[src/rtl/pwm_audio_out.sv]
// rtl/pwm_audio_out.sv - sample-paced PWM audio output; macro PWM_COMPLEMENTARY_EN adds dead-time pwm_n_out
module pwm_audio_out #(
  parameter int WIDTH    = 8,
  parameter int PRESCALE = 1,
  parameter int DEADTIME = 4
) (
  input  logic             clk_in,
  input  logic             rst_n_in,
  input  logic             en_in,
  input  logic [WIDTH-1:0] sample_in,
  output logic             step_out,
  output logic             pwm_out,
`ifdef PWM_COMPLEMENTARY_EN
  output logic             pwm_n_out,
`endif
  output logic             busy_out
);

  // Last counter value of a period: 2^WIDTH-2, so a period is 2^WIDTH-1 ticks.
  localparam logic [WIDTH-1:0] CNT_LAST = {{(WIDTH-1){1'b1}}, 1'b0};
  localparam int               PW       = (PRESCALE > 1) ? $clog2(PRESCALE) : 1;
  localparam logic [PW-1:0]    PRE_LAST = PW'(PRESCALE - 1);

  if (PRESCALE < 1) begin : g_bad_prescale
    $error("pwm_audio_out: PRESCALE must be >= 1");
  end
  if (DEADTIME < 0) begin : g_bad_deadtime
    $error("pwm_audio_out: DEADTIME must be >= 0");
  end

  typedef enum logic [1:0] {
    IDLE  = 2'd0,
    RUN   = 2'd1,
    DRAIN = 2'd2
  } state_t;

  state_t            state;
  state_t            state_nx;
  logic [WIDTH-1:0]  cnt;
  logic [PW-1:0]     presc;
  logic [WIDTH-1:0]  duty;
  logic              step_q;
  logic              load;
  logic              step_nx;
  logic              tick;
  logic              boundary;
  logic              active;
  logic              pwm_raw;

  assign tick     = (presc == PRE_LAST);
  assign boundary = tick && (cnt == CNT_LAST);
  assign active   = (state != IDLE);
  assign pwm_raw  = active && (cnt < duty);
  assign busy_out = active;
  assign step_out = step_q;

  // State register.
  always_ff @(posedge clk_in or negedge rst_n_in) begin
    if (!rst_n_in) begin
      state <= IDLE;
    end else begin
      state <= state_nx;
    end
  end

  // Next state, sample load and step request; a period is never cut short by en_in.
  always_comb begin
    state_nx = state;
    load     = 1'b0;
    step_nx  = 1'b0;
    case (state)
      IDLE: begin
        if (en_in) begin
          state_nx = RUN;
          load     = 1'b1;
          step_nx  = 1'b1;
        end
      end
      RUN: begin
        if (boundary) begin
          if (en_in) begin
            load    = 1'b1;
            step_nx = 1'b1;
          end else begin
            state_nx = IDLE;
          end
        end else if (!en_in) begin
          state_nx = DRAIN;
        end
      end
      DRAIN: begin
        if (boundary) begin
          if (en_in) begin
            state_nx = RUN;
            load     = 1'b1;
            step_nx  = 1'b1;
          end else begin
            state_nx = IDLE;
          end
        end else if (en_in) begin
          state_nx = RUN;
        end
      end
      default: begin
        state_nx = IDLE;
      end
    endcase
  end

  // Prescaler and period counter; both parked at zero while idle.
  always_ff @(posedge clk_in or negedge rst_n_in) begin
    if (!rst_n_in) begin
      presc <= '0;
      cnt   <= '0;
    end else if (!active) begin
      presc <= '0;
      cnt   <= '0;
    end else begin
      presc <= tick ? '0 : presc + 1'b1;
      if (tick) begin
        cnt <= (cnt == CNT_LAST) ? '0 : cnt + 1'b1;
      end
    end
  end

  // Duty latch and one-clock step pulse, both updated only at period starts.
  always_ff @(posedge clk_in or negedge rst_n_in) begin
    if (!rst_n_in) begin
      duty   <= '0;
      step_q <= 1'b0;
    end else begin
      step_q <= step_nx;
      if (load) begin
        duty <= sample_in;
      end
    end
  end

`ifdef PWM_COMPLEMENTARY_EN
  localparam int            DW = (DEADTIME > 0) ? $clog2(DEADTIME + 1) : 1;
  localparam logic [DW-1:0] DT = DW'(DEADTIME);

  logic [DW-1:0] hi_run;
  logic [DW-1:0] lo_run;
  logic          pwm_q;
  logic          pwm_n_q;

  // Saturating run-length of each raw phase; an output only goes high once its phase is DEADTIME long.
  always_ff @(posedge clk_in or negedge rst_n_in) begin
    if (!rst_n_in) begin
      hi_run  <= '0;
      lo_run  <= '0;
      pwm_q   <= 1'b0;
      pwm_n_q <= 1'b0;
    end else begin
      hi_run  <= pwm_raw ? ((hi_run == DT) ? hi_run : hi_run + 1'b1) : '0;
      lo_run  <= (active && !pwm_raw) ? ((lo_run == DT) ? lo_run : lo_run + 1'b1) : '0;
      pwm_q   <= pwm_raw && (hi_run >= DT);
      pwm_n_q <= active && !pwm_raw && (lo_run >= DT);
    end
  end

  assign pwm_out   = pwm_q && active;
  assign pwm_n_out = pwm_n_q && active;
`else
  logic pwm_q;

  // Registered raw comparison, one clock behind the counter.
  always_ff @(posedge clk_in or negedge rst_n_in) begin
    if (!rst_n_in) begin
      pwm_q <= 1'b0;
    end else begin
      pwm_q <= pwm_raw;
    end
  end

  assign pwm_out = pwm_q;
`endif

endmodule

[config.mk]
export PLATFORM = ihp-sg13g2
export DESIGN_NAME = pwm_audio_out
export DESIGN_NICKNAME = d
export VERILOG_FILES = /design/src/rtl/pwm_audio_out.sv
export SDC_FILE = /design/constraint.sdc
export NUM_CORES = 1
export LEC_CHECK = 0
export BUFFER_PORTS_ARGS = -buffer_cell sg13g2_buf_2
export CORE_AREA = 25 25 88 91
export DETAILED_ROUTE_END_ITERATION = 16
export DIE_AREA = 0 0 113 116
export PLACE_DENSITY = 0.7
export SYNTH_ARGS = -nofsm -noshare
export SYNTH_HDL_FRONTEND = slang
export SYNTH_SLANG_ARGS = --single-unit
export TNS_END_PERCENT = 50
[constraint.sdc]
create_clock -name clk_in -period 1.4 [get_ports clk_in]
set_clock_uncertainty 0.1 [all_clocks]
set_input_delay 0.28 -clock clk_in [delete_from_list [all_inputs] [get_ports clk_in]]
set_output_delay 0.28 -clock clk_in [all_outputs]
set_load 0.005 [all_outputs]
==> results of run 1 <==
==> cell usage in the layout, fill, tap and decap left out, drive strengths merged <==
cell type / n
nor4: 1
a22oi: 1
nand3: 1
nor2b: 7
inv: 7
nand4: 1
and2: 1
nand2b: 3
nor2: 12
mux2: 9
buf: 22
xnor2: 5
o21ai: 5
or2: 1
a21o: 1
a221oi: 1
dfrbpq: 20
xor2: 2
a21oi: 4
nand2: 5
==> worst paths after layout <==
kind	start	end	slack, ns
min	en_in	state[0]$_DFFE_PN0P_	0.16
max	cnt[2]$_DFF_PN0_	duty[2]$_DFFE_PN0P_	0.16
max reg2reg	cnt[2]$_DFF_PN0_	duty[2]$_DFFE_PN0P_	0.16
min in group asynchronous	rst_n_in	duty[0]$_DFFE_PN0P_	0.19
max in group asynchronous	rst_n_in	cnt[6]$_DFF_PN0_	0.71
min reg2reg	duty[7]$_DFFE_PN0P_	duty[7]$_DFFE_PN0P_	0.22
==> worst max-delay path, stage by stage, from the launching register on <==
cell and delay, ns:
dfrbpq_1 0.25, nand4_1 0.15, nor2_2 0.09, a21o_2 0.13, nand2_2 0.13, buf_1 0.14
mux2_1 0.15
==> where the power goes <==
group / switching, mW / total [mW] / internal (mW)
clock: 0.113 / 0.184 / 0.0709
combinational: 0.0693 / 0.167 / 0.0971
sequential: 0.0499 / 0.929 / 0.879
==> synth_stat cells, drive strengths merged (2+ instances only) <==
master and instances:
o21ai 5, dfrbpq 20, nor2b 7, buf 2, nand2 5, inv 7, nand2b 3, a21oi 4
mux2 9, nor2 12, xor2 2, xnor2 5
==> logic make-up after synthesis <==
logic type	after synthesis
muxes	9
AOI/OAI and AO/OA	12
and+or+nand+nor	32
buffers and inverters	9
DFF	20
xor gates and xnor gates	7
==> layout make-up <==
class                           count  area, µm²  share of cell area
Sequential cell                    20      979.8              0.5243
Multi-Input combinational cell     60      658.6              0.3524
Timing Repair Buffer               17      147.0             0.07864
Clock buffer                        5      45.36             0.02427
Inverter                            7      38.10             0.02039
==> stage by stage <==
step / total power, mW / hold slack (ns) / util
detailed placement: 1.109 / 0.2133 / 0.4548
finish: 1.279 / 0.1561 / 0.4661
global route: 1.340 / 0.1358 / 0.4661
global placement: 1.102 / 0.2075 / 0.4548
floorplan: 1.060 / 0.1884 / -
CTS: 1.290 / 0.1480 / 0.4661
==> per-layer routing <==
layer / up-vias / GRT usage / part of all wire
Metal3: 9 / 0.05011 / 0.44
Metal4: 0 / 0 / 0.017
Metal2: 267 / 0.06892 / 0.54
Metal5: - / 0 / 0
Metal1: 349 / - / -
==> sequential cells by signal, indices dropped and copies added (netlist names) <==
signal,flops
cnt,8
state,2
step_out,1
duty,8
pwm_out,1
==> summary.txt, run 1 <==
synth warn - 1
Tmin final - 1.242 ns
fin area - 1869 µm²
xor and xnor area share after synthesis - 0.05895
Post-CTS Resized - 0
Final Non-Filler Cells - 109
clk root buf - buf_2
Tapcells - 0
setup TNS - 0 ns
share of layout cells above drive strength 1 - 0.2018
crit path kind - register to register
syn_nets - 100
Yosys reg bits - 20
clk sinks - 20
DR WL Metal3 - 1125 µm
Distinct cells, synth - 23
slew margin rel. - 0.9104
Max Fclk - 805.2 MHz
crit end category - register
Final Hold Viols - 0
drt drc - 0
ys flop type - dfrbpq_1
RSZ-0062 raised after global routing - no
largest family of logic cells by synthesized area - simple AND/OR/NAND/NOR gates
Leakage - 141.0 nW
multiplexer area fraction after synthesis - 0.09579
# fillers - 242
GP Congestion - 0.5022
Final Max Slew Viols - 0
routed via count - 625
ant diodes - 0
Max clock buf depth - 2
share of the synthesized area in the top cell type - 0.5684
core area - 4010 µm²
Syn-to-layout area delta - 8.421%
setup bufs post-CTS - 0
DR vias/cell - 5.734
Max Cap Viol - 0
# IOs - 14
Die Wd - 113 µm
worst-margin pin slew - 0.2248 ns
Final Cycle Share - 0.8871
Metal4 routed WL - 44 µm
first-pass GRT wire length - 4096 µm
Avg Inst Size Synth - 19.37 µm²
status - finished clean
pins over their fanout limit - 0
vias in the first global route - 662
initial antenna violation count - 0
drt initial violations - 32
drt first pass iters - 4
complex-gate fraction of the synthesized area - 0.07051
largest cells by area after synthesis - dfrbpq_1, mux2_1, nor2_1, xnor2_1, nor2b_1
initial core utilization - 0.4299
Inst Count DP - 104
aggregate routed wire length - 2566 µm
Worst Hold Depth - 3
Max VDD drop - 3.469 mV
gr ovfl total - 0
num rows - 17
CP max FO - 7
largest area contributor in the netlist - dfrbpq_1
Post-Synthesis Cell Area - 1724 µm²
WP data arrival - 1.21 ns
wl on Metal2 - 1395 µm
Clk Latency, worst-skew pair - 0.19 ns
TritonCTS buffer count - 5
final net count - 122
Die ar. - 13,110 µm²
CP required - 1.37 ns
Worst setup SP type - register
CTS Hold Bufs - 0
cells on worst reg2reg path - 6
largest net degree at the start of global routing - 9
setup ws final - 0.1580 ns
Mapped Cells - 89
H-tree levels - 2
Setup Slack @ Placement - 0.1581 ns
total track usage - 0.02935
Final ANT Viol Nets - 0
Worst Hold Class - input port to register
Worst-path clk slew - 0.06 ns
HPWL after detailed placement - 2062 µm
sequential fraction of the synthesis area - 0.5684
simple-gate share of the synthesized area - 0.1568
routed len/inst - 23.54 µm
final-report setup violation count - 0
post-place instance area - 1823 µm²
PortBufs - 13
Die Y - 116 µm
pwr/cell area - 684.6 nW/µm²
TritonCTS clock tree - built
Note: power is estimated with default switching activity, not from simulation.
==> run 2, diff against run 1 <==
--- a/config.mk
+++ b/config.mk
@@ -5,6 +5,7 @@
 export SDC_FILE = /design/constraint.sdc
 export NUM_CORES = 1
 export LEC_CHECK = 0
+export ABC_AREA = 1
 export BUFFER_PORTS_ARGS = -buffer_cell sg13g2_buf_2
 export CORE_AREA = 25 25 88 91
 export DETAILED_ROUTE_END_ITERATION = 16
==> run 2 against run 1 <==
  * Synthesized area fell by 0.42%
  * First-iteration DRC count is 13% higher
  * Sequential cell count did not move
  * Wire length up 2.1%
  * Clock power about the same
  * Core utilization grew 0.23 points
  * Sequential power shrank 3.4%
  * Sequential share of layout area fell by 0.25 points
  * Critical path type unchanged
  * Largest cell class unchanged
  * Largest power group unchanged
==> summary.txt, run 2 <==
critical path cell sequence - nand4_1 -> o21ai_1 -> nand2_2 -> buf_1 -> o21ai_1
CTS Hold Bufs - 0 (unchanged)
Leakage - 136.1 nW (-3.5%)
Worst setup SP type - register
clk sinks - 20 (unchanged)
initial antenna violation count - 0 (unchanged)
sequential power share - 0.731 (+0.005)
worst hold slack - 0.1161 ns (-0.04004 ns)
crit path kind - register to register
Final Cycle Share - 0.8621 (-0.02507)
Final Hold Viols - 0 (unchanged)
fin area - 1878 µm² (+0.49%)
num rows - 17 (unchanged)
Clock power frac - 0.152 (+0.008)
Max VDD drop - 4.387 mV (+26%)
TritonCTS clock tree - built
Final Non-Filler Cells - 132 (+21%)
Metal4 routed WL - 10 µm (-77%)
Final Max Slew Viols - 0 (unchanged)
H-tree levels - 2 (unchanged)
DR WL Metal3 - 1136 µm (+0.98%)
Die ar. - 13,110 µm² (unchanged)
setup ws final - 0.1931 ns (+0.03510 ns)
total track usage - 0.03147 (+0.002114)
WP data arrival - 1.17 ns (-0.04 ns)
synth warn - 1 (unchanged)
Syn-to-layout area delta - 9.408%
routed via count - 710 (+14%)
first-pass GRT wire length - 4572 µm (+12%)
ys flop type - dfrbpq_1
Inst Count DP - 127 (+22%)
crit end category - register
Switch Pwr - 228.6 µW (-1.5%)
final-report setup violation count - 0 (unchanged)
Die Y - 116 µm (unchanged)
initial core utilization - 0.4281 (-0.001810)
Post-CTS Resized - 0 (unchanged)
clk root buf - buf_2
top cells by count, synth - dfrbpq_1, nand2_1, inv_1
pins over their fanout limit - 0 (unchanged)
P_int - 998.8 µW (-4.6%)
PortBufs - 13 (unchanged)
Tmin final - 1.207 ns (-0.03510 ns)
CP max FO - 7 (unchanged)
Post-Synthesis Cell Area - 1716 µm² (-0.42%)
CP max stage cell - dfrbpq_1
Worst Hold Class - input port to register
Yosys reg bits - 20 (unchanged)
Distinct cells, synth - 18 (-22%)
commonest cells after routing, fill and taps aside - nand2_1, dfrbpq_1, inv_1, buf_2, nor2_1
Final ANT Viol Nets - 0 (unchanged)
Max Fclk - 828.6 MHz (+2.9%)
largest cells by area after synthesis - dfrbpq_1, nand2_1, inv_1, nor2_1, nor3_1
slew margin rel. - 0.9103 (about the same)
worst-margin pin slew - 0.2250 ns (+0.0002508 ns)
aggregate routed wire length - 2621 µm (+2.1%)
TritonCTS buffer count - 5 (unchanged)
largest area contributor in the netlist - dfrbpq_1
GP Congestion - 0.4580 (-8.8%)
combinational share of power - 0.117 (-0.013)
CP Buf/Inv Count - 1 (unchanged)
Tapcells - 0 (unchanged)
# IOs - 14 (unchanged)
# fillers - 261 (+7.9%)
setup bufs post-CTS - 0 (unchanged)
pwr/cell area - 653.7 nW/µm² (-4.5%)
ant diodes - 0 (unchanged)
Crit path top cell by count - o21ai_1
gr ovfl total - 0 (unchanged)
core area - 4010 µm² (unchanged)
delay of the slowest critical-path stage - 0.24 ns (about the same)
Max Cap Viol - 0 (unchanged)
Worst-path clk slew - 0.06 ns (about the same)
Avg Inst Size Synth - 15.46 µm² (-20%)
share of the synthesized area in the top cell type - 0.5709 (+0.002429)
routed len/inst - 19.86 µm (-16%)
CP required - 1.36 ns (about the same)
drt drc - 0 (unchanged)
Clk Latency, worst-skew pair - 0.19 ns (about the same)
post-place instance area - 1833 µm² (+0.50%)
Mapped Cells - 111 (+25%)
Pwr Total - 1.228 mW (-4.1%)
drt first pass iters - 2 (-2)
CP top delay family - compound AO/OA/AOI/OAI gates
Max clock buf depth - 2 (unchanged)
final core occ - 0.4683 (+0.002263)
Setup Slack @ Placement - 0.1837 ns (+0.02559 ns)
vias in the first global route - 798 (+21%)
final net count - 145 (+19%)
RSZ-0062 raised after global routing - no
drt initial violations - 36 (+13%)
wl on Metal2 - 1474 µm (+5.7%)
largest registers - cnt: 8 flops, duty: 8 flops, state: 2 flops
setup TNS - 0 ns (unchanged)
DR vias/cell - 5.379 (-6.2%)
syn_nets - 122 (+22%)
status - finished clean
Die Wd - 113 µm (unchanged)
Switching Share - 0.1862 (+0.004876)
sequential fraction of the synthesis area - 0.5709 (+0.002429)
largest net degree at the start of global routing - 9 (unchanged)
share of layout cells above drive strength 1 - 0.1591 (-0.04274)
HPWL after detailed placement - 2137 µm (+3.7%)
run 2: worst paths after layout:
path / from / to / slack (ns) / cells after the start
min reg2reg: duty[4]$_DFFE_PN0P_ / duty[4]$_DFFE_PN0P_ / 0.21 / 2
max: cnt[1]$_DFF_PN0_ / duty[2]$_DFFE_PN0P_ / 0.19 / 5
max in group asynchronous: rst_n_in / cnt[5]$_DFF_PN0_ / 0.71 / 2
max reg2reg: cnt[1]$_DFF_PN0_ / duty[2]$_DFFE_PN0P_ / 0.19 / 5
min: en_in / state[1]$_DFFE_PN0P_ / 0.12 / 2
min in group asynchronous: rst_n_in / step_out$_DFF_PN0_ / 0.20 / 1
run 2: area by class of cell:
cell class                 count  area, µm²  share of cell area
sequential                    20      979.8              0.5217
multi-input combinational     69      584.2              0.3111
timing repair buffer          18      154.2             0.08213
inverter                      20      114.3             0.06087
clock buffer                   5      45.36             0.02415
run 2: cell families after synthesis:
group	after synthesis	share of synthesized area
flip-flops	20	0.5709
AO/OA/AOI/OAI	15	0.08239
buffers and inverters	22	0.08880
AND/OR/NAND/NOR	54	0.2579
run 2: power by group through the flow:
stage / Combinational (mW) / Clock [mW] / Sequential (mW)
after floorplan: 0.105 / 0 / 0.900
after global placement: 0.139 / 0 / 0.907
after detailed placement: 0.146 / 0 / 0.910
after CTS: 0.147 / 0.191 / 0.898
after global routing: 0.168 / 0.215 / 0.904
final: 0.144 / 0.186 / 0.897
run 2: layer usage:
metal	part of all wire	track usage	up-vias
Metal1	-	-	408
Metal2	0.56	0.07700	300
Metal3	0.43	0.05123	2
Metal4	0.0038	0	0
Metal5	0	0	-
==> run 3, diff against run 2 <==
--- a/config.mk
+++ b/config.mk
@@ -7,6 +7,7 @@
 export LEC_CHECK = 0
 export ABC_AREA = 1
 export BUFFER_PORTS_ARGS = -buffer_cell sg13g2_buf_2
+export CAP_MARGIN = 20
 export CORE_AREA = 25 25 88 91
 export DETAILED_ROUTE_END_ITERATION = 16
 export DIE_AREA = 0 0 113 116
==> constraint.sdc (replaced) <==
create_clock -name clk_in -period 1.2 [get_ports clk_in]
set_clock_uncertainty 0.1 [all_clocks]
set_input_delay 0.24 -clock clk_in [delete_from_list [all_inputs] [get_ports clk_in]]
set_output_delay 0.24 -clock clk_in [all_outputs]
set_load 0.005 [all_outputs]
==> run 3 against run 2 <==
  * Critical endpoint is now duty[5]$_DFFE_PN0P_
  * First-iteration DRC count rose by 8.3%
  * Sequential share of layout area decreased by 0.65 points
  * Highest routed layer is now Metal5
  * Register-to-register slack got worse by 0.07 ns
  * Non-clock buffer count rose by 2
  * Die area did not move
  * Core utilization is 0.68 points higher
  * Clock power is 15% higher
  * Cell area up 1.4%
  * Wire length decreased by 1.9%
==> summary.txt, run 3 (synthesis results as in run 2) <==
Setup Slack @ Placement - 0.07477 ns (-0.1089 ns)
crit path kind - register to register
clk root buf - buf_2
Inst Count DP - 129 (+1.6%)
# IOs - 14 (unchanged)
sequential power share - 0.732 (about the same)
TritonCTS clock tree - built
largest registers - cnt: 8 flops, duty: 8 flops, state: 2 flops
Max Fclk - 932.6 MHz (+13%)
Max VDD drop - 5.053 mV (+15%)
setup ws final - 0.1277 ns (-0.06537 ns)
Final ANT Viol Nets - 0 (unchanged)
Max clock buf depth - 2 (unchanged)
share of layout cells above drive strength 1 - 0.1866 (+0.02748)
Final Non-Filler Cells - 134 (+1.5%)
final net count - 147 (+1.4%)
final-report setup violation count - 0 (unchanged)
Switch Pwr - 262.3 µW (+15%)
Tmin final - 1.072 ns (-0.1346 ns)
DR vias/cell - 5.590 (+3.9%)
post-place instance area - 1851 µm² (+0.99%)
GP Congestion - 0.4623 (+0.94%)
CP required - 1.18 ns (-0.18 ns)
Pwr Total - 1.432 mW (+17%)
drt initial violations - 39 (+8.3%)
crit end category - register
combinational share of power - 0.119 (+0.002)
vias in the first global route - 725 (-9.1%)
Worst Hold Class - input port to register
Final Cycle Share - 0.8936 (+0.03149)
routed via count - 749 (+5.5%)
Leakage - 138.2 nW (+1.5%)
status - finished clean
H-tree levels - 2 (unchanged)
first-pass GRT wire length - 4140 µm (-9.4%)
Final Max Slew Viols - 0 (unchanged)
aggregate routed wire length - 2572 µm (-1.9%)
pins over their fanout limit - 0 (unchanged)
worst-margin pin slew - 0.2017 ns (-0.02338 ns)
Max Cap Viol - 0 (unchanged)
WP data arrival - 1.05 ns (-0.12 ns)
P_int - 1.170 mW (+17%)
drt drc - 0 (unchanged)
largest net degree at the start of global routing - 9 (unchanged)
Die Y - 116 µm (unchanged)
Tapcells - 0 (unchanged)
Syn-to-layout area delta - 10.99%
Clock power frac - 0.149 (-0.003)
HPWL after detailed placement - 2065 µm (-3.4%)
TritonCTS buffer count - 5 (unchanged)
routed len/inst - 19.19 µm (-3.3%)
Worst-path clk slew - 0.06 ns (about the same)
Die ar. - 13,110 µm² (unchanged)
Final Hold Viols - 0 (unchanged)
setup TNS - 0 ns (unchanged)
total track usage - 0.02943 (-0.002035)
num rows - 17 (unchanged)
setup bufs post-CTS - 0 (unchanged)
fin area - 1905 µm² (+1.4%)
slew margin rel. - 0.9196 (+0.009326)
RSZ-0062 raised after global routing - no
Clk Latency, worst-skew pair - 0.19 ns (about the same)
PortBufs - 13 (unchanged)
initial core utilization - 0.4281 (unchanged)
core area - 4010 µm² (unchanged)
initial antenna violation count - 0 (unchanged)
CP max FO - 5 (-2)
drt first pass iters - 4 (+2)
Switching Share - 0.1831 (-0.003085)
Worst setup SP type - register
ant diodes - 0 (unchanged)
pwr/cell area - 751.7 nW/µm² (+15%)
commonest cells after routing, fill and taps aside - nand2_1, buf_2, inv_1, dfrbpq_1, nor2_1
Die Wd - 113 µm (unchanged)
clk sinks - 20 (unchanged)
gr ovfl total - 0 (unchanged)
run 3: cell types whose count changed in the layout (fill, tap and decap cells not counted), sizes merged:
cell | previous run | this run
buf | 23 | 25
run 3: worst paths after layout:
check,from,cells after the start,endpoint,slack (ns)
setup / recovery,cnt[2]$_DFF_PN0_,6,duty[5]$_DFFE_PN0P_,0.13
max in group asynchronous,rst_n_in,2,duty[2]$_DFFE_PN0P_,0.57
min in group asynchronous,rst_n_in,1,step_out$_DFF_PN0_,0.16
setup reg to reg,cnt[2]$_DFF_PN0_,6,duty[5]$_DFFE_PN0P_,0.13
hold reg to reg,cnt[0]$_DFF_PN0_,1,cnt[0]$_DFF_PN0_,0.20
hold / removal,en_in,2,state[1]$_DFFE_PN0P_,0.07
run 3: per-stage QoR:
step,util,hold WS (ns)
after detailed placement,0.4615,0.1899
after global routing,0.4751,0.05080
after floorplan,-,0.1677
after CTS,0.4729,0.06698
final,0.4751,0.07341
after global placement,0.4615,0.1846
run 3: worst max-delay path, stage by stage, from the launching register on:
cell	delay, ns
dfrbpq_1	0.24
nand4_1	0.13
o21ai_1	0.15
nand2_2	0.10
buf_1	0.12
nor2_1	0.07
a21oi_1	0.04
run 3: repair_timing:
action                                  4_1_cts  5_1_grt
endpoints found under the setup margin        0        2
hold buffers                                  0        0
hold endpoints to repair                      0        0
resized for setup                             0        2
run 3: layout make-up:
class                      instances  area (µm²)
clock buffer                       5       45.36
multi-input combinational         69       591.5
timing repair buffer              20       172.4
sequential                        20       981.6
fill                             247        2105
inverter                          20       114.3
run 3: per-layer routing:
metal   global-route usage  up-vias  routed length [µm]
Metal5                   0        -                  22
Metal4                   0        4                  80
Metal3             0.04619       23                1079
Metal2             0.07419      308                1389
Metal1                   -      414                   -
run 3: power by group through the flow:
stage | Sequential, mW | Clock, mW | Combinational, mW
after floorplan | 1.05 | 0 | 0.123
after global placement | 1.06 | 0 | 0.166
after detailed placement | 1.06 | 0 | 0.172
after CTS | 1.05 | 0.219 | 0.173
after global routing | 1.06 | 0.247 | 0.194
final | 1.05 | 0.214 | 0.170
